--- src/rtl/lockstep_pkg.sv ---
// Shared definitions for the lockstep comparator: fault-kind codes, FSM states
// and the legal range of the core0-to-core1 skew.
package lockstep_pkg;

  localparam int DELAY_MIN = 1;
  localparam int DELAY_MAX = 16;

  localparam logic [1:0] KIND_NONE   = 2'b00;
  localparam logic [1:0] KIND_RESULT = 2'b01;
  localparam logic [1:0] KIND_INSTR  = 2'b10;
  localparam logic [1:0] KIND_BOTH   = 2'b11;

  typedef enum logic {
    ST_MONITOR = 1'b0,
    ST_FAULT   = 1'b1
  } state_e;

  // Out-of-range skews are pinned to the nearest legal depth.
  function automatic int clamp_delay(input int d);
    if (d < DELAY_MIN) return DELAY_MIN;
    if (d > DELAY_MAX) return DELAY_MAX;
    return d;
  endfunction

endpackage

--- src/rtl/lockstep_delay_line.sv ---
// Valid-tagged shift register that realigns the leading core's retire record
// with the trailing core; reset drops every in-flight entry.
module lockstep_delay_line #(
  parameter int WIDTH = 8,
  parameter int DEPTH = 5
) (
  input  logic             i_clk,
  input  logic             i_rst_n,
  input  logic             i_valid,
  input  logic [WIDTH-1:0] i_data,
  output logic             o_valid,
  output logic [WIDTH-1:0] o_data
);

  logic [DEPTH-1:0] r_valid;
  logic [WIDTH-1:0] r_data [DEPTH];

  always_ff @(posedge i_clk or negedge i_rst_n) begin
    if (!i_rst_n) begin
      r_valid <= '0;
      for (int i = 0; i < DEPTH; i++) begin
        r_data[i] <= '0;
      end
    end else begin
      r_valid[0] <= i_valid;
      r_data[0]  <= i_data;
      for (int i = 1; i < DEPTH; i++) begin
        r_valid[i] <= r_valid[i-1];
        r_data[i]  <= r_data[i-1];
      end
    end
  end

  assign o_valid = r_valid[DEPTH-1];
  assign o_data  = r_data[DEPTH-1];

endmodule

--- src/rtl/lockstep_compare_unit.sv ---
// Lockstep checker: compares core1 against core0 delayed by DELAY cycles and
// raises desync, counted data mismatches and a threshold/sticky fault.
module lockstep_compare_unit
  import lockstep_pkg::*;
#(
  parameter int DATA_W = 32,
  parameter int PC_W   = 8,
  parameter int DELAY  = 5,
  parameter int CNT_W  = 8,
  parameter int THRESH = 1,
  parameter int STICKY = 1
) (
  input  logic              clk,
  input  logic              rst,
  input  logic              valid0,
  input  logic [DATA_W-1:0] result0,
  input  logic [PC_W-1:0]   pc0,
  input  logic [DATA_W-1:0] rs1_0,
  input  logic [DATA_W-1:0] rs2_0,
  input  logic [DATA_W-1:0] instr0,
  input  logic              valid1,
  input  logic [DATA_W-1:0] result1,
  input  logic [PC_W-1:0]   pc1,
  input  logic [DATA_W-1:0] rs1_1,
  input  logic [DATA_W-1:0] rs2_1,
  input  logic [DATA_W-1:0] instr1,
  input  logic              err_clear,
  output logic              error_detected,
  output logic              desync,
  output logic [CNT_W-1:0]  mismatch_cnt,
  output logic [PC_W-1:0]   err_pc,
  output logic [1:0]        err_kind,
  output state_e            dbg_state
);

  localparam int PAYLOAD_W = PC_W + 4 * DATA_W;
  localparam int DEPTH     = clamp_delay(DELAY);
  localparam logic [CNT_W-1:0] CNT_MAX  = '1;
  localparam logic [CNT_W-1:0] THRESH_C = CNT_W'(THRESH);

  logic                 w_t_valid;
  logic [PAYLOAD_W-1:0] w_tail;
  logic [PC_W-1:0]      w_t_pc;
  logic [DATA_W-1:0]    w_t_rs1, w_t_rs2, w_t_res, w_t_ins;

  lockstep_delay_line #(
    .WIDTH (PAYLOAD_W),
    .DEPTH (DEPTH)
  ) u_delay_line (
    .i_clk   (clk),
    .i_rst_n (rst),
    .i_valid (valid0),
    .i_data  ({pc0, rs1_0, rs2_0, result0, instr0}),
    .o_valid (w_t_valid),
    .o_data  (w_tail)
  );

  assign {w_t_pc, w_t_rs1, w_t_rs2, w_t_res, w_t_ins} = w_tail;

  logic       w_both, w_tag_match, w_res_diff, w_ins_diff;
  logic       w_data_mm, w_desync_ev, w_match;
  logic [1:0] w_kind;

  // A compare happens only when both sides retire in the same cycle.
  assign w_both      = w_t_valid && valid1;
  assign w_tag_match = (w_t_pc == pc1) && (w_t_rs1 == rs1_1) && (w_t_rs2 == rs2_1);
  assign w_res_diff  = (w_t_res != result1);
  assign w_ins_diff  = (w_t_ins != instr1);
  assign w_data_mm   = w_both && w_tag_match && (w_res_diff || w_ins_diff);
  assign w_desync_ev = w_both && !w_tag_match;
  assign w_match     = w_both && w_tag_match && !w_res_diff && !w_ins_diff;
  assign w_kind      = w_res_diff ? (w_ins_diff ? KIND_BOTH : KIND_RESULT)
                                  : (w_ins_diff ? KIND_INSTR : KIND_NONE);

  logic [CNT_W-1:0] r_cnt, w_cnt_base, w_cnt_next;

  // err_clear takes effect before a coincident mismatch is counted.
  always_comb begin
    w_cnt_base = err_clear ? '0 : r_cnt;
    w_cnt_next = w_cnt_base;
    if (w_data_mm && (w_cnt_base != CNT_MAX)) begin
      w_cnt_next = w_cnt_base + 1'b1;
    end
  end

  state_e r_state, w_state_base, w_state_next;
  logic   w_capture;

  always_comb begin
    w_state_base = err_clear ? ST_MONITOR : r_state;
    w_state_next = w_state_base;
    w_capture    = 1'b0;
    case (w_state_base)
      ST_MONITOR: begin
        if (w_data_mm && (w_cnt_next >= THRESH_C)) begin
          w_state_next = ST_FAULT;
          w_capture    = 1'b1;
        end
      end
      ST_FAULT: begin
        if ((STICKY == 0) && w_match) begin
          w_state_next = ST_MONITOR;
        end
      end
      default: w_state_next = ST_MONITOR;
    endcase
  end

  always_ff @(posedge clk or negedge rst) begin
    if (!rst) begin
      r_state <= ST_MONITOR;
    end else begin
      r_state <= w_state_next;
    end
  end

  logic            r_err, r_desync;
  logic [PC_W-1:0] r_err_pc;
  logic [1:0]      r_err_kind;

  always_ff @(posedge clk or negedge rst) begin
    if (!rst) begin
      r_cnt      <= '0;
      r_err      <= 1'b0;
      r_desync   <= 1'b0;
      r_err_pc   <= '0;
      r_err_kind <= KIND_NONE;
    end else begin
      r_cnt    <= w_cnt_next;
      r_err    <= (w_state_next == ST_FAULT);
      r_desync <= (r_desync && !err_clear) || w_desync_ev;
      if (w_capture) begin
        r_err_pc   <= w_t_pc;
        r_err_kind <= w_kind;
      end else if (err_clear) begin
        r_err_pc   <= '0;
        r_err_kind <= KIND_NONE;
      end
    end
  end

  assign error_detected = r_err;
  assign desync         = r_desync;
  assign mismatch_cnt   = r_cnt;
  assign err_pc         = r_err_pc;
  assign err_kind       = r_err_kind;
  assign dbg_state      = r_state;

endmodule

--- config.mk ---
export PLATFORM = ihp-sg13g2
export DESIGN_NAME = lockstep_compare_unit
export DESIGN_NICKNAME = d
export VERILOG_FILES = /design/src/rtl/lockstep_pkg.sv /design/src/rtl/lockstep_delay_line.sv /design/src/rtl/lockstep_compare_unit.sv
export SDC_FILE = /design/constraint.sdc
export NUM_CORES = 1
export LEC_CHECK = 0
export ABC_AREA = 1
export BUFFER_PORTS_ARGS = -buffer_cell sg13g2_buf_4
export CAP_MARGIN = 40
export CORE_MARGIN = 24
export CORE_UTILIZATION = 50
export DETAILED_ROUTE_END_ITERATION = 10
export PLACE_DENSITY = 0.75
export SYNTH_ARGS = -nofsm -noshare
export SYNTH_HDL_FRONTEND = slang
export SYNTH_HIERARCHICAL = 1
export SYNTH_SLANG_ARGS = --single-unit
--- constraint.sdc ---
create_clock -name clk -period 1.6 [get_ports clk]
set_input_delay 0.16 -clock clk [delete_from_list [all_inputs] [get_ports clk]]
set_output_delay 0.16 -clock clk [all_outputs]
set_load 0.05 [all_outputs]
### Word level (Yosys, flattened, before mapping)

Index checks and enable logic that the tools add are counted.

* register bits after elaboration: 705
* output and inout bits: 21
* input bits: 277
* word-level logic and storage cells: 46

* $add $sub $neg: 1
* reduce and logical (&&, ||, !) cells: 14
* equal/unequal tests: 6
* order comparisons: 1
* muxes and demuxes: 13

Operator list (count)
* $eq A32 B32 Y1: 2
* $ne A32 B32 Y1: 2
* $mux W8: 4
* $mux W2: 5
* $logic_and A1 B1 Y1: 9
* $add A8 B1 Y8 const B: 1
* $eq A8 B8 Y1: 1
* $ge A8 B1 Y1 const B: 1
* $ne A8 B8 Y1 const B: 1
* $mux W1: 4
* $logic_not A1 Y1: 2
* $logic_or A1 B1 Y1: 2
* $reduce_bool A2 Y1: 1

### Logic depth before layout (Yosys ltp)

Gate-level depths: netlist of the first run.

* word-level depth: 12
* mapped depth: 15
* depth with buffers taken out: 14

### By module

The synthesis of the first run kept the hierarchy.

By module, submodules not included
* lockstep_delay_line: sequential area each 33557.3 um^2, area each 34544.4 um^2, cells each 821, instances 1
* lockstep_compare_unit: sequential area each 979.8 um^2, area each 4898.9 um^2, cells each 386, instances 1

### Least setup slack after synthesis of the first run

OpenSTA, ideal clock, no wires.

* path kind: reg-to-reg
* start: register u_delay_line.r_data, in the netlist u_delay_line/o_data[68]
* end: register r_cnt[2], in the netlist mismatch_cnt[2]
* cell stages (with the launch flop): 16
* arrival time: 1.142 ns
* setup time: 0.120 ns
* required time: 1.480 ns
* clock period less this slack: 1.262 ns
* setup slack: 0.338 ns
* path buffers: 1
* cell sequence: dfrbpq_1 buf_1 inv_4 nand2_1 and2_1 nand2_2 nor2_2 nand2_1 nor2_2 nand3_1 nor2b_2 nand3_1 nor2_2 nand2_2 nor2_2 nand2b_1

* cells in the longest elaborated chain, start to end: 6

RTL lines
* from (decl): line lockstep_delay_line.sv:16 `logic [WIDTH-1:0] r_data [DEPTH];`
* from (signal, indexed assignment): line lockstep_delay_line.sv:29 `r_data[i] <= r_data[i-1];`
* $eq A32 B32 Y1: line lockstep_compare_unit.sv:66 `assign w_tag_match = (w_t_pc == pc1) && (w_t_rs1 == rs1_1) && (w_t_rs2 == rs2_1);`
* $logic_and A1 B1 Y1: line lockstep_compare_unit.sv:66
* $logic_and A1 B1 Y1
* $logic_and A1 B1 Y1: line lockstep_compare_unit.sv:69 `assign w_data_mm = w_both && w_tag_match && (w_res_diff || w_ins_diff);`
* $logic_and A1 B1 Y1: line lockstep_compare_unit.sv:81 `if (w_data_mm && (w_cnt_base != CNT_MAX)) begin`
* $mux W8: line lockstep_compare_unit.sv:81
* net w_cnt_next[2]: line lockstep_compare_unit.sv:75 `logic [CNT_W-1:0] r_cnt, w_cnt_base, w_cnt_next;`
* to (signal assigned): line lockstep_compare_unit.sv:129 `r_cnt <= w_cnt_next;`
* to (decl): line lockstep_compare_unit.sv:75

The timed path passes the listed nets, and every way through them passes these cells.
A chain may end at the register's enable or synchronous reset.

### Worst setup path after layout of the first run

* start: register u_delay_line.r_data, in the netlist u_delay_line/o_data[78]
* end: register r_cnt[5], in the netlist mismatch_cnt[5]

The elaborated chain is that of the path after synthesis.

==> results of run 1 <==
## synth_stat cells
cell type and count:
buf_1 137, dfrbpq_1 705, nand2_2 24, o21ai_1 13, nor2_2 35, nand4_1 1, nor2b_1 9, xnor2_1 129
nor2_1 22, xor2_1 2, inv_2 3, nor4_1 1, or4_1 1, inv_4 2, a21oi_1 3, nand3_1 7
nand2b_1 3, and2_1 1, nor3_1 1, nand2_1 85, nor3_2 2, nor2b_2 4, inv_1 17
## path summary, 6_finish.rpt
| kind | to | slack, ns | cells after the start | start |
|---|---|---|---|---|
| worst max-delay path | mismatch_cnt[5] | 0.09 | 11 | u_delay_line/o_data[78] |
| worst min-delay path | desync | 0.07 | 3 | valid1 |
| worst max register to register | mismatch_cnt[5] | 0.09 | 11 | u_delay_line/o_data[78] |
| worst min register to register | u_delay_line/r_data[432] | 0.19 | 0 | u_delay_line/r_data[568] |
| max in group asynchronous | u_delay_line/r_data[439] | 0.79 | 4 | rst |
| min in group asynchronous | u_delay_line/r_data[558] | 0.18 | 2 | rst |
## power by group
part           total, µW  internal, µW  switching, µW
Clock              15200         10300           4880
Sequential         24300         24100            130
Combinational       1210           700            507
Total              40700         35200           5510
## per-stage QoR
stage | area (µm²) | power (µW) | instances | TNS, ns | setup WS, ns
2_1_floorplan | 39400 | 24700 | 1207 | 0 | 0.338
3_3_place_gp | 43900 | 25300 | 1508 | -0.605 | -0.0498
3_5_place_dp | 43900 | 25400 | 1509 | -0.890 | -0.105
4_1_cts | 51300 | 40800 | 1760 | 0 | 0.0527
5_1_grt | 51300 | 41600 | 1762 | -0.325 | -0.0870
6_report | 51300 | 40700 | 1762 | 0 | 0.0889
## metal layers
metal	vias to the layer above	global-route usage	routed length, µm
Metal1	5355	-	-
Metal2	4312	0.202	36200
Metal3	88	0.0982	22200
Metal4	0	0.00107	1020
Metal5	-	0	0
## final cells by class
class / instances / area [µm²] / area share
flip-flops and latches: 705 / 34500 / 0.673
repair buffers: 577 / 7660 / 0.149
clock buffers: 114 / 5170 / 0.101
multi-input cells: 343 / 3810 / 0.0742
inverters: 22 / 136 / 0.00265
clock inverters: 1 / 5.44 / 0.000106
## placed cells by master (no fill, tap or decap)
cell,count
nand3_1,7
buf_1,130
buf_2,7
nor4_1,1
o21ai_1,13
a21oi_2,1
inv_2,3
inv_4,2
or4_1,1
inv_1,18
nor2b_1,9
xor2_1,2
dfrbpq_1,705
a21oi_1,2
buf_4,301
nand2b_1,3
xnor2_1,129
buf_16,114
nor2_1,18
nand2_2,28
dlygate4sd3_1,137
buf_8,2
nor3_2,2
and2_1,1
nor3_1,1
nand4_1,1
nor2_2,39
nand2_1,81
nor2b_2,4
## worst max-delay path: stages, from the launching register on
cell,delay [ns]
dfrbpq_1,0.18
xnor2_1,0.10
nand2_1,0.10
nor2_2,0.07
nand2_2,0.09
nor2_2,0.08
nand3_1,0.15
nor2b_2,0.12
nand3_1,0.14
nor2b_2,0.11
nand2_2,0.11
xnor2_1,0.13
## registers in the layout (all words and copies together), names as in the netlist
register,cells
mismatch_cnt,8
u_delay_line/o_data,136
err_pc,8
error_detected,1
desync,1
u_delay_line/r_valid,5
err_kind,2
u_delay_line/r_data,544
## repair_timing
item | CTS | global route
gates cloned | 0 | 0
hold buffers | 137 | 0
hold endpoints to repair | 137 | 0
endpoints found under the setup margin | 16 | 13
pin swaps | 4 | 11
gates resized for setup | 2 | 8
setup buffers | 0 | 2
## kinds of logic (layout without fill, tap and decap cells)
family | count (synthesis) | after routing | share of synthesized area
AND/OR/NAND/NOR | 196 | 196 | 0.0438
flip-flops | 705 | 705 | 0.876
buffers and inverters | 159 | 714 | 0.0287
AO/OA/AOI/OAI | 16 | 16 | 0.00368
XOR/XNOR | 131 | 131 | 0.0482
==> metrics.txt, run 1 <==
status finished with violations; failing checks fanout limit; drt pass-1 iters 4; Netlist cell types 23; Crit Path Max Fanout 4; Final period util 0.944; Final ANT Viol Nets 0; final hold violations 0; Hold Crit Class input pin to register; Layout Skew 0.00805 ns; Fmax 0.662 GHz; Mapped Area 0.0394 mm²; final core occ 0.662; initial DRC count 441; die area 0.108 mm²; Yosys warning count 4; dpl hpwl 40,800 µm; Tap Count 0; Layout area overhead 30.1%; Worst Path Required 1.79 ns; Mapped Nets 1,484; RSZ-0062 raised after global routing yes; vias 9,755; CTS tree done; worst skew pair latency 0.33 ns; Clock Tree Buf Depth 3; clock-pin slew on the worst setup and hold paths 0.02 ns; Static Leak 2.21 µW; pins over their fanout limit 1; vias per cell 5.54; I/O Buffers 297; slew margin rel. 0.895; drt wl/cell 33.7 µm; initial antenna violation count 1; first-pass GRT wire length 87,700 µm; maximum VDD drop 17,000 µV; Num Clock Sinks 705; crit end category register; Avg Cell Area, Syn 32.7 µm²; routed wire length 59,400 µm; largest net degree at the start of global routing 17; PwrDens 792 mW/mm²; post-synthesis sequential area ratio 0.876; GRT Overall Usage 0.0725; top cell type's share of synthesized area 0.876; Critical Path AT 1.70 ns; # setup viols final 0; number of global-route vias before repair 10,800; Synth Instances 1,207; Final Hold Slack 0.0667 ns; post-route minimum period 1.51 ns; Fill cells 2,889; worst slew pin tran 0.263 ns; CP Launch Type register; # DRC 0; TritonCTS buffer count 106; GPL Wtd Cong 0.577; # Max-Cap Violations 0; top cells by area, synth dfrbpq_1 88%, xnor2_1 4.7%, buf_1 2.5%, nand2_1 1.6%, nor2_2 0.97%; share of layout cells above drive strength 1 0.285; Initial Util 0.509; Antenna diodes 0; post-synth top area cell dfrbpq_1; synthesized flop and latch total 705; CP Class register to register; # IOs 298; row cnt 73; fin. max-slew vios 0; CTS root buffer buf_16; Die Y 329 µm; nets@finish 2,032; width of the die 329 µm; Overflow after GRT 0; CTS H-tree lvls 4; core area 0.0775 mm²
Note: power is estimated with default switching activity, not from simulation.
==> inputs of run 2 (changes only) <==
--- a/config.mk
+++ b/config.mk
@@ -8,7 +8,6 @@
 export ABC_AREA = 1
 export BUFFER_PORTS_ARGS = -buffer_cell sg13g2_buf_4
 export CAP_MARGIN = 40
-export CORE_MARGIN = 24
 export CORE_UTILIZATION = 50
 export DETAILED_ROUTE_END_ITERATION = 10
 export PLACE_DENSITY = 0.75
==> metrics.txt, run 2 (synthesized netlist as in run 1, its figures left out) <==
status finished with violations; failing checks fanout limit; Hold Path Stages 3; P_int 35,200 µW; clock network fraction of design power 0.373; register name with the most flops u_delay_line/r_data; GRT Overall Usage 0.0734; CTS tree done; Reg2Reg Setup Slack 0.12 ns; CP Launch Type register; CTS H-tree lvls 4; Die Y 316 µm; worst setup path startpoint u_delay_line/o_data[113]; DRT Metal2 WL 33,800 µm; Reg2Reg Depth 11; Fmax 0.677 GHz; Worst Path Required 1.79 ns; Layout Skew 0.00991 ns; number of global-route vias before repair 10,600; GPL Wtd Cong 0.539; worst slew pin tran 0.270 ns; maximum VDD drop 13,200 µV; DR WL Metal3 20,800 µm; Overflow after GRT 0; NetSw 5460 µW; share of layout cells above drive strength 1 0.287; fin. max-slew vios 0; vias 9,582; largest net degree at the start of global routing 17; # Max-Cap Violations 0; pins over their fanout limit 1; PwrDens 791 mW/mm²; clock-pin slew on the worst setup and hold paths 0.03 ns; initial DRC count 390; Tap Count 0; # IOs 298; Final ANT Viol Nets 0; Slowest cell on crit path dfrbpq_1; most frequent cells in the layout 703 x dfrbpq_1, 299 x buf_4, 137 x dlygate4sd3_1; core area 0.0774 mm²; RR Endpoint mismatch_cnt[7]; Final period util 0.923; final core occ 0.664; crit path buf inv count 0; nets@finish 2,033; crit end category register; Top delay family on crit path simple AND/OR/NAND/NOR gates; worst path cell trace xnor2_1, nand2_1, nor2_2, nand2_2, nor2_2, nand3_1, nor2b_2, nand3_1, nor2b_2, nand2_2, o21ai_1; hold_sp valid1; TritonCTS buffer count 106; Hold Crit Class input pin to register; routed wire length 55,500 µm; # setup viols final 0; RSZ-0062 raised after global routing yes; commonest non-fill, non-tap cell in the layout dfrbpq_1; final setup TNS 0 ns; width of the die 316 µm; I/O Buffers 297; Static Leak 2.19 µW; Num Clock Sinks 705; CTS root buffer buf_16; worst skew pair latency 0.33 ns; first-pass GRT wire length 83,100 µm; Hold Crit Endpoint desync; row cnt 73; Largest register FFs 544; slew margin rel. 0.892; die area 0.0998 mm²; Clock Tree Buf Depth 3; DR WL Metal4 958 µm; post-route minimum period 1.48 ns; CP Class register to register; Initial Util 0.510; critical path depth 11; Antenna diodes 0; dpl hpwl 38,700 µm; Layout area overhead 30.2%; drt wl/cell 31.5 µm; FF-to-FF Start u_delay_line/o_data[113]; Critical Path AT 1.66 ns; Sw Share 0.134; Combinational Power Share 0.030; initial antenna violation count 0; highest cell delay on the worst timing path 0.19 ns; # DRC 0; Sequential Power Share 0.597; vias per cell 5.44; Crit Path Max Fanout 4; drt pass-1 iters 4; final hold violations 0
## run 2: final cells by class
| class | count | area, µm² |
|---|---|---|
| inverter | 22 | 136 |
| clock buffer | 114 | 5170 |
| sequential | 705 | 34500 |
| timing repair buffer | 578 | 7690 |
| multi-input combinational | 343 | 3800 |
| fill | 2917 | 26000 |
| clock inverter | 1 | 5.44 |
## run 2: worst reg2reg max path: cells and delay by family, from the launching register on
kind / cells / stage delay, ns
flops: 1 / 0.19
xor+xnor: 1 / 0.12
compound gates: 1 / 0.12
simple gates: 9 / 0.92
## run 2: metrics by stage
stage               instances  power [µW]  setup WS [ns]  hold slack [ns]  area (µm²)
finish                   1763       40600          0.123           0.0412       51300
floorplan                1207       24700          0.338            0.184       39400
CTS                      1762       40800         0.0538          0.00439       51300
global placement         1510       25300         0.0421            0.184       43900
global route             1763       41600        -0.0316          0.00855       51300
detailed placement       1510       25400        -0.0338            0.184       43900
## run 2: worst max path at each step
stage,slack [ns],to
4_1_cts,0.05,mismatch_cnt[6]
2_1_floorplan,0.34,mismatch_cnt[2]
6_report,0.12,mismatch_cnt[7]
5_1_grt,-0.03,mismatch_cnt[7]
3_3_place_gp,0.04,mismatch_cnt[6]
3_5_place_dp,-0.03,mismatch_cnt[6]
## run 2: timing repair
| action | in CTS | in global routing |
|---|---|---|
| hold buffers | 137 | 0 |
| setup buffers | 0 | 1 |
| pin swaps | 0 | 10 |
| endpoints found under the hold margin | 137 | 0 |
| setup endpoints to repair | 1 | 15 |
| resized for setup | 1 | 7 |
## run 2: routing by layer
metal / vias up / part of all wire / GRT usage
Metal1: 5363 / - / -
Metal2: 4157 / 0.61 / 0.200
Metal3: 62 / 0.37 / 0.101
Metal4: 0 / 0.017 / 0.00222
Metal5: - / 0 / 0
## run 2: power by group through the flow
stage | registers [µW] | logic [µW] | clock network (µW)
3_3_place_gp | 24400 | 951 | 0
6_report | 24300 | 1200 | 15200
2_1_floorplan | 24300 | 316 | 0
4_1_cts | 24300 | 1200 | 15300
5_1_grt | 24300 | 1300 | 16000
3_5_place_dp | 24400 | 977 | 0
